--- src/rtl/mul_div_unit.sv ---
// Iterative unsigned multiply/divide unit: shift-add MUL/MULHU and restoring
// DIVU/REMU, one iteration per clock, fixed XLEN-cycle latency.
module mul_div_unit #(
  parameter int XLEN  = 32,
  parameter int CNT_W = 6
) (
  input  logic            clk,
  input  logic            reset,
  input  logic            start,
  input  logic [1:0]      op,
  input  logic [XLEN-1:0] operand_a,
  input  logic [XLEN-1:0] operand_b,
  input  logic [4:0]      dest_in,
  output logic            busy,
  output logic            done,
  output logic [XLEN-1:0] result,
  output logic [4:0]      dest_out,
  output logic            write_register_d
);

  typedef enum logic [1:0] {IDLE, BUSY, DONE} state_t;

  localparam logic [CNT_W-1:0] LAST = CNT_W'(XLEN - 1);

  state_t             state;
  logic [CNT_W-1:0]   cnt;
  logic [1:0]         op_r;
  logic [4:0]         dest_r;
  // opa: multiplicand (MUL) or dividend shifting into quotient (DIV)
  // opb: multiplier shifting right (MUL) or divisor (DIV)
  logic [XLEN-1:0]    opa;
  logic [XLEN-1:0]    opb;
  logic [2*XLEN-1:0]  acc;
  logic [XLEN-1:0]    rem;

  logic [XLEN:0]      sum;
  logic [2*XLEN-1:0]  acc_nxt;
  logic [XLEN:0]      shifted;
  logic [XLEN:0]      diff;
  logic [XLEN-1:0]    rem_nxt;
  logic [XLEN-1:0]    quo_nxt;
  logic [XLEN-1:0]    res_nxt;

  always_comb begin
    // Multiply: add multiplicand into the upper half, then shift the whole
    // product right so the next multiplier bit lines up with the upper half.
    sum     = {1'b0, acc[2*XLEN-1:XLEN]} + {1'b0, (opb[0] ? opa : '0)};
    acc_nxt = {sum, acc[XLEN-1:1]};

    // Restoring divide: the borrow of the XLEN+1 bit subtract is diff[XLEN].
    shifted = {rem, opa[XLEN-1]};
    diff    = shifted - {1'b0, opb};
    rem_nxt = diff[XLEN] ? shifted[XLEN-1:0] : diff[XLEN-1:0];
    quo_nxt = {opa[XLEN-2:0], ~diff[XLEN]};

    res_nxt = '0;
    case (op_r)
      2'b00:   res_nxt = acc_nxt[XLEN-1:0];
      2'b01:   res_nxt = acc_nxt[2*XLEN-1:XLEN];
      2'b10:   res_nxt = quo_nxt;
      default: res_nxt = rem_nxt;
    endcase
  end

  // Control state: FSM, counter and registered outputs.
  always_ff @(posedge clk) begin
    if (reset) begin
      state    <= IDLE;
      cnt      <= '0;
      busy     <= 1'b0;
      done     <= 1'b0;
      result   <= '0;
      dest_out <= '0;
    end else begin
      case (state)
        IDLE: begin
          done <= 1'b0;
          if (start) begin
            cnt   <= '0;
            busy  <= 1'b1;
            state <= BUSY;
          end
        end
        BUSY: begin
          cnt <= cnt + 1'b1;
          if (cnt == LAST) begin
            result   <= res_nxt;
            dest_out <= dest_r;
            busy     <= 1'b0;
            done     <= 1'b1;
            state    <= DONE;
          end
        end
        DONE: begin
          done  <= 1'b0;
          state <= IDLE;
        end
        default: begin
          busy  <= 1'b0;
          done  <= 1'b0;
          state <= IDLE;
        end
      endcase
    end
  end

  // Datapath registers: no reset, qualified by the control state only.
  always_ff @(posedge clk) begin
    if (state == IDLE && start) begin
      op_r   <= op;
      dest_r <= dest_in;
      opa    <= operand_a;
      opb    <= operand_b;
      acc    <= '0;
      rem    <= '0;
    end else if (state == BUSY) begin
      if (op_r[1]) begin
        opa <= quo_nxt;
        rem <= rem_nxt;
      end else begin
        acc <= acc_nxt;
        opb <= opb >> 1;
      end
    end
  end

  assign write_register_d = done;

endmodule
--- config.mk ---
export PLATFORM = asap7
export DESIGN_NAME = mul_div_unit
export DESIGN_NICKNAME = d
export VERILOG_FILES = /design/src/rtl/mul_div_unit.sv
export SDC_FILE = /design/constraint.sdc
export NUM_CORES = 1
export LEC_CHECK = 0
export BUFFER_PORTS_ARGS = -buffer_cell BUFx4_ASAP7_75t_R
export CORE_MARGIN = 2
export CORE_UTILIZATION = 53
export CORNER = WC
export DETAILED_ROUTE_END_ITERATION = 8
export PLACE_DENSITY_LB_ADDON = 0.25
export SKIP_LAST_GASP = 1
export SLEW_MARGIN = 25
export SYNTH_ARGS = -nofsm -noshare
export SYNTH_HDL_FRONTEND = slang
export SYNTH_SLANG_ARGS = --single-unit
--- constraint.sdc ---
# times in ps, capacitances in fF
create_clock -name clk -period 1140 [get_ports clk]
set_input_delay 228 -clock clk [delete_from_list [all_inputs] [get_ports clk]]
set_output_delay 228 -clock clk [all_outputs]
set_load 1 [all_outputs]
; ---- After elaboration in Yosys (flattened, before gate mapping)
; Cells that the tools add are included.
; Widths: inputs -> output; s select.
[op_classes]
n_addsub = 3
n_eq_ne = 8
mux = 17
bitwise = 4
reduce_logical = 15
[ops]
columns = operator, n
row1 = $mux 32, 8
row2 = $pmux 32 s3, 1
row3 = $add 32x32->33, 1
row4 = $sub 33x32->33, 1
row5 = $reduce_and 2->1, 7
row6 = $pmux 6 s2, 1
row7 = $add 6x1->6 const B, 1
row8 = $eq 6x5->1 const B, 1
row9 = $mux 6, 1
row10 = $reduce_bool 2->1, 3
row11 = $eq 2x1->1 const B, 2
row12 = $eq 2x2->1 const B, 2
row13 = $logic_not 2->1, 2
row14 = $mux 2, 2
row15 = $ne 2x2->1 const B, 2
row16 = $not 1->1, 4
row17 = $pmux 2 s2, 1
row18 = $pmux 1 s3, 1
row19 = $reduce_and 3->1, 1
row20 = $mux 1, 2
row21 = $ne 2x1->1 const B, 1
row22 = $reduce_or 2->1, 1
row23 = $logic_and 1x1->1, 1
[totals]
register_bits = 214
output_inout_bits = 40
elab_cells = 59

; ---- Logic depth before layout (Yosys ltp)
; Gate-level depths: netlist (run 1).
[depth]
word_depth = 5
ltp_mapped = 19
mapped_depth_nobuf = 12

; ---- Worst setup path after synthesis (run 1)
; OpenSTA, ideal clock, no wires.
[synth_path]
kind = register to register
from = register opb[0]
to = register result[21]
setup_time_ps = 8.2
arrival_time_ps = 910.5
required_time_ps = 1131.8
path_slack_ps = 221.3
path_stages_with_launch = 19
n_path_buf = 6
cell_sequence = DFFHQNx1 -> BUFx3 -> BUFx2 -> BUFx2 -> BUFx2 -> BUFx2 -> OR2x2 -> FAx1 -> INVx1 -> OR4x1 -> OA21x2 -> AO32x1 -> AO21x1 -> OAI21x1 -> AO21x1 -> XOR2x2 -> OA211x2 -> AO32x1 -> BUFx3
[synth_via]
elab_chain_cells = 3
elab_cells_between_ends = 5
classes_between = add/sub: 2 / mux: 3
[synth_lines]
columns = item, line_no
row1 = "start, declared", 32  ; logic [XLEN-1:0] opb;
row2 = "start signal, assigned", 113  ; opb <= operand_b;
row3 = "start signal, assigned", 122  ; opb <= opb >> 1;
row4 = $sub 33x32->33 or $mux 32 (tied branches), "52, 47"
row5 = $mux 32 or $add 32x32->33 (tied branches), "53, 47"
row6 = $pmux 32 s3 (*), 57  ; case (op_r)
row7 = "end signal, assigned", 87  ; result <= res_nxt;
row8 = "end, declared", 16  ; output logic [XLEN-1:0] result,
; Every way passes the cells marked *; elsewhere a longest branch is shown, timed or not.
; A chain may end at the register's enable or synchronous reset.

; ---- Worst setup path after layout (run 1)
[layout_path]
from = register opb[0]
to = register result[26]
; The elaborated chain is that of the path after synthesis.

==> metrics.md, run 1 <==
| Metric | Value |
|---|---|
| Slew Limit Fails | `0` |
| Initial Utilization | `0.541` |
| DRT Wirelength | `~5.8 mm` |
| CP max-delay cell | `DFFHQNx3` |
| Status | `finished, final reports clean` |
| Syn Nets | `roughly 2100` |
| Clk sinks | `between 200 and 250` |
| Layout cell share with drive strength beyond 1 | `0.412` |
| GRT Total Usage | `0.103` |
| Most used DFF post-synth | `DFFHQNx1` |
| Final Hold Fails | `0` |
| Chip height | `25.4 um` |
| Average cell area after synthesis | `approximately 0.12 sq um` |
| Num rows | `78` |
| Power Density | `approximately 2600 nW/um^2` |
| Dpl ws | `a little under 300 ps` |
| CTS Buffer Depth | `3` |
| Postcts setup bufs | `0` |
| Min Tclk post-route | `between 800 and 900 ps` |
| RSZ-0062 raised after global routing | `no` |
| Number of global-route vias before repair | `between 15000 and 20000` |
| Area of the die | `around 650 sq um` |
| DRC | `0` |
| Router iterations before antenna repair | `6` |
| Post-CTS Hold Buffers | `0` |
| Yosys warns | `1` |
| Final setup violation count | `0` |
| Worst-path fanout max | `18` |
| Worst Setup End Kind | `register` |
| Delay-heaviest family, CP | `simple AND/OR/NAND/NOR gates` |
| Total CTS buffers | `15` |
| Diodes inserted | `0` |
| First-pass GRT wire length | `8.74 mm` |
| CTS tree | `built` |
| GP Congestion | `approximately 0.61` |
| Worst-Margin Slew | `between 200 and 250 ps` |
| Htree depth | `1` |
| Final setup margin | `~280 ps` |
| Leakage | `3260 nW` |
| DP Wirelength | `between 4 and 5 mm` |
| Synth-to-Final Area Change | `3.89%` |
| Ys async rst share | `0` |
| Gate Count Post-Synth | `1998` |
| Clock Latency Late Sink | `about 120 ps` |
| Skew final | `between 10 and 15 ps` |
| WP data arrival | `between 900 and 1000 ps` |
| Post-DR wirelength/cell | `around 2.7 um` |
| Worst setup SP type | `register` |
| Worst stage delay on the critical path | `between 100 and 150 ps` |
| Post-Syn Area | `243 sq um` |
| # port buffers | `between 100 and 150` |
| Clock root buffer | `BUFx8` |
| GR Overflow Total | `0` |
| Core box area | `around 450 sq um` |
| Placed Cells | `about 2100` |
| Hold crit path type | `register to register` |
| Netlist cell types | `48` |
| CTS resizes | `0` |
| Io pins | `between 100 and 150` |
| Top cell by count, worst path | `OA21x2` |
| Die W | `25.4 um` |
| Sequential area share after synthesis | `0.255` |
| Slew HR | `0.301` |
| Final worst path period share | `0.754` |
| Post-DRT Antenna Nets | `0` |
| Yosys reg bits | `~210` |
| Max cap viols | `0` |
| VDD IR max | `roughly 0.0017 V` |
| Critical path class | `register to register` |
| Critical Path RT | `1250 ps` |
| Fmax | `approximately 1200 MHz` |
| CTS clk-pin slew, worst paths | `between 20 and 25 ps` |
| Non-Filler Instances | `2114` |
| DR vias | `18200` |
| Fin Setup TNS | `0 ps` |
| Buf+Inv Stages, Crit Path | `2` |
| Layout Nets | `roughly 2000` |
| 1st-iter DRT viols | `between 500 and 600` |
| Largest net degree at the start of global routing | `90` |
| Vias per Instance | `around 8.6` |
| Worst-path cell chain | `INVx1 -> AND2x2 -> FAx1 -> MAJx2 -> OA21x2 -> OA21x2 -> OAI21x1 -> AND5x2 -> OR3x1 -> BUFx2 -> AND4x1 -> XNOR2x2 -> AO22x1` |
-- cell usage after synthesis, types with 46 or more instances --
master,instances,share of area
AND2x2,136,0.049
AND3x1,49,0.018
AO21x1,149,0.054
AO221x1,51,0.031
BUFx2,189,0.057
DFFHQNx1,213,0.26
INVx1,196,0.035
NAND2x1,95,0.034
NOR2x1,79,0.028
OA211x2,133,0.064
OA21x2,72,0.030
OAI22x1,54,0.032
OR2x2,105,0.038
OR3x1,46,0.017
XNOR2x2,107,0.071
-- state kept, by name (all words and copies together) (netlist names) --
name      cells
acc          63
opa          32
opb          32
rem          32
result       32
cnt           6
dest_out      5
dest_r        5
op_r          2
state         2
busy          1
done          1
-- logic make-up after synthesis --
logic type               synth area share
AO/OA/AOI/OAI                       0.318
adder cells (fa/ha/maj)            0.0130
XOR/XNOR                           0.0972
flip-flops                          0.255
AND/OR/NAND/NOR                     0.215
buffers and inverters               0.101
-- where the power goes --
| part | switching (W) | internal, W |
|---|---|---|
| sequential | 0.0000368 | 0.000208 |
| clock | 0.0000668 | 0.0000801 |
| combinational | 0.000119 | 0.000137 |
| total | 0.000223 | 0.000425 |
-- stage by stage --
step,total power [W],instance area [sq um],utilization,hold slack [ps]
2_1_floorplan,0.000483,243,-,74.1
3_3_place_gp,0.000501,245,0.545,76.1
3_5_place_dp,0.000503,245,0.547,76.6
4_1_cts,0.000647,251,0.560,76.7
5_1_grt,0.000670,253,0.562,79.2
6_report,0.000651,253,0.562,77.3
-- layout by cell type, fill, tap and decap left out, drive strengths merged, types with 10 or more instances in the layout --
| master | Yosys | final |
|---|---|---|
| OAI21 | 27 | 27 |
| OAI22 | 54 | 54 |
| AND4 | 19 | 19 |
| AO221 | 51 | 51 |
| MAJ | 21 | 21 |
| OR3 | 46 | 46 |
| NAND2 | 96 | 96 |
| NOR2 | 79 | 79 |
| XNOR2 | 122 | 122 |
| OA31 | 15 | 15 |
| BUF | 207 | 163 |
| AO21 | 149 | 149 |
| OR2 | 105 | 105 |
| OA211 | 133 | 133 |
| XOR2 | 24 | 24 |
| AND3 | 50 | 50 |
| OR4 | 12 | 12 |
| INV | 198 | 202 |
| AND2 | 136 | 136 |
| AOI211 | 20 | 20 |
| AO22 | 41 | 41 |
| AO32 | 22 | 22 |
| OR5 | 10 | 10 |
| DFFHQN | 213 | 213 |
| AOI21 | 26 | 26 |
| OA21 | 72 | 72 |
-- layout make-up --
class                      instances  area, sq um
tap                              156         4.55
fill                            2330          197
inverter                         198         8.69
clock inverter                     4        0.394
timing repair buffer             141         14.9
sequential                       213         62.2
clock buffer                      22         5.54
multi-input combinational       1380          156
-- worst paths after layout --
check,start,to,slack (ps),cells after the start
setup / recovery,opb[0],result[26],280,13
hold / removal,rem[1],rem[1],77,1
setup reg to reg,opb[0],result[26],280,13
hold reg to reg,rem[1],rem[1],77,1
-- worst register-to-register path, stage delays in order, from the launching register on --
cell,delay [ps]
DFFHQNx3,110
INVx1,27
AND2x2,36
FAx1,35
MAJx2,57
OA21x2,48
OA21x2,56
OAI21x1,35
AND5x2,84
OR3x1,79
BUFx2,103
AND4x1,80
XNOR2x2,58
AO22x1,39
-- routing by layer --
metal,global-route usage,up-vias,part of all wire,wire (um)
M6,0,0,0,0
M4,0.0190,143,0.11,614
M3,0.209,1167,0.48,2790
M5,0.0189,2,0.027,154
M7,0,-,0,0
M2,0.252,10100,0.39,2240
M1,-,6803,-,-
Power figures use the tool's default switching activity.
==> run 2, diff against run 1 <==
==> constraint.sdc (replaced) <==
# times in ps, capacitances in fF
create_clock -name clk -period 725 [get_ports clk]
set_input_delay 145 -clock clk [delete_from_list [all_inputs] [get_ports clk]]
set_output_delay 145 -clock clk [all_outputs]
set_load 1 [all_outputs]
==> metrics.md, run 2 (synthesis results as in run 1) <==
| Metric | Value |
|---|---|
| Status | `finished, final reports clean` |
| Max cap viols | `0 (unchanged)` |
| Min Tclk post-route | `723 ps (-137 ps)` |
| Hold crit path type | `primary input to register` |
| Io pins | `114 (unchanged)` |
| 1st-iter DRT viols | `426 (-25%)` |
| DR vias | `18600 (+2.2%)` |
| Largest net degree at the start of global routing | `107 (+19%)` |
| Worst Setup End Kind | `register` |
| Slew HR | `0.352 (+0.0505)` |
| # port buffers | `113 (unchanged)` |
| Die W | `25.4 um (unchanged)` |
| GR Overflow Total | `0 (unchanged)` |
| Skew final | `11.3 ps (-0.615 ps)` |
| VDD IR max | `0.00292 V (+74%)` |
| Clock root buffer | `BUFx8` |
| Worst-Margin Slew | `207 ps (-16.2 ps)` |
| Power Density | `4020 nW/um^2 (+56%)` |
| WP data arrival | `821 ps (-149 ps)` |
| RSZ-0062 raised after global routing | `yes` |
| Critical path class | `register to register` |
| Critical Path RT | `823 ps (-427 ps)` |
| DP Wirelength | `4.44 mm (+3.0%)` |
| Layout Nets | `2084 (+2.9%)` |
| Number of global-route vias before repair | `16300 (+2.0%)` |
| CTS tree | `built` |
| CTS clk-pin slew, worst paths | `24 ps (+2 ps)` |
| Post-DRT Antenna Nets | `0 (unchanged)` |
| Clk sinks | `213 (unchanged)` |
| Layout cell share with drive strength beyond 1 | `0.432 (+0.0197)` |
| Commonest cells after routing, fill and taps aside | `DFFHQNx1, INVx1, AO21x1, AND2x2, OA211x2` |
| Vias per Instance | `8.55 (-0.56%)` |
| Worst-path fanout max | `6 (-12)` |
| Router iterations before antenna repair | `4 (-2)` |
| Total CTS buffers | `15 (unchanged)` |
| Core box area | `449 sq um (unchanged)` |
| GRT Total Usage | `0.107 (+0.00401)` |
| Slew Limit Fails | `0 (unchanged)` |
| Worst setup SP type | `register` |
| First-pass GRT wire length | `9.00 mm (+3.0%)` |
| Top reg by flops | `acc` |
| Initial Utilization | `0.541 (unchanged)` |
| Largest register FFs | `63 (unchanged)` |
| Area of the die | `646 sq um (unchanged)` |
| Final Hold Fails | `0 (unchanged)` |
| Chip height | `25.4 um (unchanged)` |
| GP Congestion | `0.608 (-0.64%)` |
| Post-CTS Hold Buffers | `0 (unchanged)` |
| Synth-to-Final Area Change | `6.40%` |
| Fmax | `1380 MHz (+19%)` |
| Diodes inserted | `0 (unchanged)` |
| Clock Latency Late Sink | `124 ps (about the same)` |
| Fin Setup TNS | `0 ps (unchanged)` |
| CTS Buffer Depth | `3 (unchanged)` |
| DRT Wirelength | `6.06 mm (+4.5%)` |
| Final worst path period share | `0.997 (+0.243)` |
| DRC | `0 (unchanged)` |
| Leakage | `3420 nW (+5.0%)` |
| Most common cell after layout, fill and taps aside | `DFFHQNx1` |
| Pwr Total | `0.00104 W (+60%)` |
| Final setup violation count | `0 (unchanged)` |
| Htree depth | `1 (unchanged)` |
| Post-DR wirelength/cell | `2.79 um (+1.6%)` |
| Num rows | `78 (unchanged)` |
==> run 2: cell types whose count changed in the layout (fill, tap and decap cells not counted), sizes merged <==
cell	previous run	this run
BUF	163	222
==> run 2: cell type report <==
type | count | area [sq um]
Inverter | 198 | 8.69
Tap cell | 156 | 4.55
Clock inverter | 4 | 0.408
Sequential cell | 213 | 62.2
Fill cell | 2348 | 191
Clock buffer | 22 | 5.74
Multi-Input combinational cell | 1380 | 157
Timing Repair Buffer | 200 | 20.6
==> run 2: critical path: stages, from the launching register on <==
cell and delay, ps:
DFFHQNx3 123, OR3x1 66, FAx1 49, INVx1 38
AO21x1 39, AO221x1 50, AO32x1 52, AO21x2 50
BUFx3 34, OA211x2 53, XNOR2x2 49, AO21x1 43
OA31x2 47
==> run 2: timing repair <==
item / in CTS / in global routing
pin swaps: 1 / 10
resized for setup: 1 / 13
setup endpoints to repair: 2 / 45
gates cloned: 0 / 2
setup buffers: 0 / 10
==> run 2: final timing paths <==
path	from	end	slack [ps]	cells after the start
setup / recovery	opb[0]	result[19]	2	12
hold / removal	dest_in[3]	dest_r[3]	66	2
setup reg to reg	opb[0]	result[19]	2	12
hold reg to reg	rem[1]	rem[1]	79	1
==> run 2: where the power goes <==
| part | internal, W | total (W) | switching (W) |
|---|---|---|---|
| clock network | 0.000132 | 0.000238 | 0.000106 |
| logic | 0.000223 | 0.000424 | 0.000198 |
| registers | 0.000327 | 0.000378 | 0.0000501 |
| total | 0.000682 | 0.00104 | 0.000355 |
==> run 2: per-layer routing <==
layer	wire length, um	vias up	track usage
M1	-	6920	-
M2	2270	10300	0.254
M3	2960	1228	0.222
M4	670	133	0.0228
M5	157	0	0.0188
M6	0	0	0
M7	0	-	0
==> run 2: through the flow <==
stage,instance area [sq um],utilization,hold WS (ps),setup slack (ps),cells
final,259,0.576,65.8,1.93,2173
after global routing,259,0.576,60.5,-12.9,2173
after CTS,255,0.568,63.1,4.75,2153
after detailed placement,249,0.555,78.6,2.67,2127
after global placement,248,0.553,75.7,8.96,2123
after floorplan,244,-,74.1,-69.5,1998
==> run 3, diff against run 2 <==
--- a/config.mk
+++ b/config.mk
@@ -6,9 +6,11 @@
 export NUM_CORES = 1
 export LEC_CHECK = 0
 export BUFFER_PORTS_ARGS = -buffer_cell BUFx4_ASAP7_75t_R
+export CORE_ASPECT_RATIO = 0.5
 export CORE_MARGIN = 2
 export CORE_UTILIZATION = 53
 export CORNER = WC
+export CTS_CLUSTER_SIZE = 20
 export DETAILED_ROUTE_END_ITERATION = 8
 export PLACE_DENSITY_LB_ADDON = 0.25
 export SKIP_LAST_GASP = 1
==> metrics.md, run 3 (synthesis results as in run 1) <==
| Metric | Value |
|---|---|
| Fin Setup TNS | `0 ps (unchanged)` |
| Synth-to-Final Area Change | `5.43%` |
| DRC | `0 (unchanged)` |
| Clk sinks | `213 (unchanged)` |
| 1st-iter DRT viols | `555 (+30%)` |
| GP Congestion | `0.589 (-3.1%)` |
| Htree depth | `1 (unchanged)` |
| Fin util | `0.572 (-0.00405)` |
| Hold crit path type | `primary input to register` |
| Core box area | `448 sq um (-0.21%)` |
| Commonest cells after routing, fill and taps aside | `DFFHQNx1, INVx1, AO21x1, AND2x2, OA211x2` |
| Vias per Instance | `8.60 (+0.61%)` |
| RSZ-0062 raised after global routing | `yes` |
| Post-DR wirelength/cell | `2.74 um (-1.6%)` |
| Initial Utilization | `0.542 (+0.00114)` |
| Critical path class | `register to register` |
| Layout cell share with drive strength beyond 1 | `0.434 (+0.00246)` |
| Clock root buffer | `BUFx8` |
| CTS clk-pin slew, worst paths | `24 ps (about the same)` |
| First-pass GRT wire length | `8.83 mm (-1.8%)` |
| DRT Wirelength | `5.93 mm (-2.1%)` |
| Max cap viols | `0 (unchanged)` |
| Final worst path period share | `0.997 (about the same)` |
| CTS Buffer Depth | `3 (unchanged)` |
| Post-DRT Antenna Nets | `0 (unchanged)` |
| Worst-path fanout max | `8 (+2)` |
| Most common cell after layout, fill and taps aside | `DFFHQNx1` |
| Fin area | `256 sq um (-0.91%)` |
| Diodes inserted | `0 (unchanged)` |
| DP Wirelength | `4.32 mm (-2.6%)` |
| Slew HR | `0.260 (-0.0914)` |
| Clock Latency Late Sink | `120 ps (-4 ps)` |
| Slew Limit Fails | `0 (unchanged)` |
| VDD IR max | `0.00160 V (-45%)` |
| Num rows | `55 (-29%)` |
| Chip height | `19.1 um (-25%)` |
| WHS | `70.5 ps (+4.73 ps)` |
| Min Tclk post-route | `723 ps (-0.167 ps)` |
| Layout Nets | `2096 (+0.58%)` |
| GRT Total Usage | `0.103 (-0.00376)` |
| Final Hold Fails | `0 (unchanged)` |
| FF/Latch Area | `62.2 sq um (unchanged)` |
| Fillers | `2394 (+2.0%)` |
| Reg2Reg Setup Slack | `2 ps (about the same)` |
| Worst Setup End Kind | `register` |
| Total CTS buffers | `14 (-1)` |
| Top reg by flops | `acc` |
| Power Density | `3920 nW/um^2 (-2.4%)` |
| Skew final | `11.7 ps (+0.412 ps)` |
| DR vias | `18600 (+0.097%)` |
| Final setup violation count | `0 (unchanged)` |
| CTS tree | `built` |
| Largest net degree at the start of global routing | `87 (-19%)` |
| Number of global-route vias before repair | `15800 (-3.0%)` |
| Worst setup SP type | `register` |
| Die W | `34.3 um (+35%)` |
| Post-CTS Hold Buffers | `0 (unchanged)` |
| Worst-Margin Slew | `237 ps (+29.2 ps)` |
| Io pins | `114 (unchanged)` |
| Status | `finished, final reports clean` |
| WP data arrival | `833 ps (+12 ps)` |
| Critical Path RT | `835 ps (+12 ps)` |
| # port buffers | `113 (unchanged)` |
| Fmax | `1380 MHz (about the same)` |
| Leakage | `3360 nW (-1.9%)` |
| Largest register FFs | `63 (unchanged)` |
| Router iterations before antenna repair | `4 (unchanged)` |
| GR Overflow Total | `0 (unchanged)` |
| Cell Area, Placed | `249 sq um (-0.12%)` |
| Area of the die | `656 sq um (+1.6%)` |
| Area of the multi-input gates | `157 sq um (+0.17%)` |
==> run 3: changes by cell type in the layout (fill, tap and decap cells not counted), moves of 2 or more <==
cell and delta:
BUFx2 +24, BUFx10 -5, BUFx6f -3, AND2x2 -2, AND2x4 +2, BUFx12f -2
BUFx16f -2, BUFx24 -2, BUFx4f -2
==> run 3: per-stage QoR <==
| step | power [W] | std cells | worst slack [ps] |
|---|---|---|---|
| global placement | 0.000799 | 2117 | 2.21 |
| detailed placement | 0.000800 | 2117 | -3.71 |
| finish | 0.00101 | 2162 | 2.09 |
| floorplan | 0.000762 | 1998 | -69.5 |
| global route | 0.00103 | 2162 | -12.5 |
| CTS | 0.000999 | 2140 | -1.93 |
==> run 3: worst paths after layout <==
kind / start / to / cells after the start
worst max-delay path: opb[0] / result[17] / 13
worst max register to register: opb[0] / result[17] / 13
worst min-delay path: dest_in[1] / dest_r[1] / 2
worst min register to register: rem[1] / rem[1] / 1
==> run 3: repair_timing <==
action	4_1_cts	5_1_grt
endpoints found under the setup margin	6	48
cloned	1	0
pin swaps	0	14
setup buffers	2	24
resized for setup	4	13
==> run 3: area by class of cell <==
| cell class | instances | share of cell area |
|---|---|---|
| flip-flops and latches | 213 | 0.243 |
| well taps | 138 | 0.0157 |
| multi-input cells | 1380 | 0.612 |
| clock inverters | 1 | 0.000284 |
| repair buffers | 213 | 0.0775 |
| clock buffers | 19 | 0.0184 |
| inverters | 198 | 0.0340 |
==> run 3: worst max-delay path: stages (launching register included) <==
cell and delay [ps]:
DFFHQNx3 121, BUFx6f 44, OR2x2 39, FAx1 39, INVx1 38, AO21x1 40
AO221x1 51, AO32x1 52, AO21x2 51, OAI21x1 34, XNOR2x2 61, AO221x1 52
AO21x1 35, OA211x2 53
==> run 3: power breakdown <==
group / leakage [nW] / internal [W] / total [W] / switching, W
logic: 2660 / 0.000223 / 0.000427 / 0.000201
clock network: 101 / 0.000105 / 0.000203 / 0.0000976
registers: 594 / 0.000327 / 0.000376 / 0.0000482
==> run 3: layer usage <==
metal	vias to the layer above	track usage	routed length [um]
M1	6937	-	-
M2	10300	0.266	2440
M3	1213	0.195	2640
M4	135	0.0251	690
M5	0	0.0158	152
M6	0	0	0
M7	-	0	0
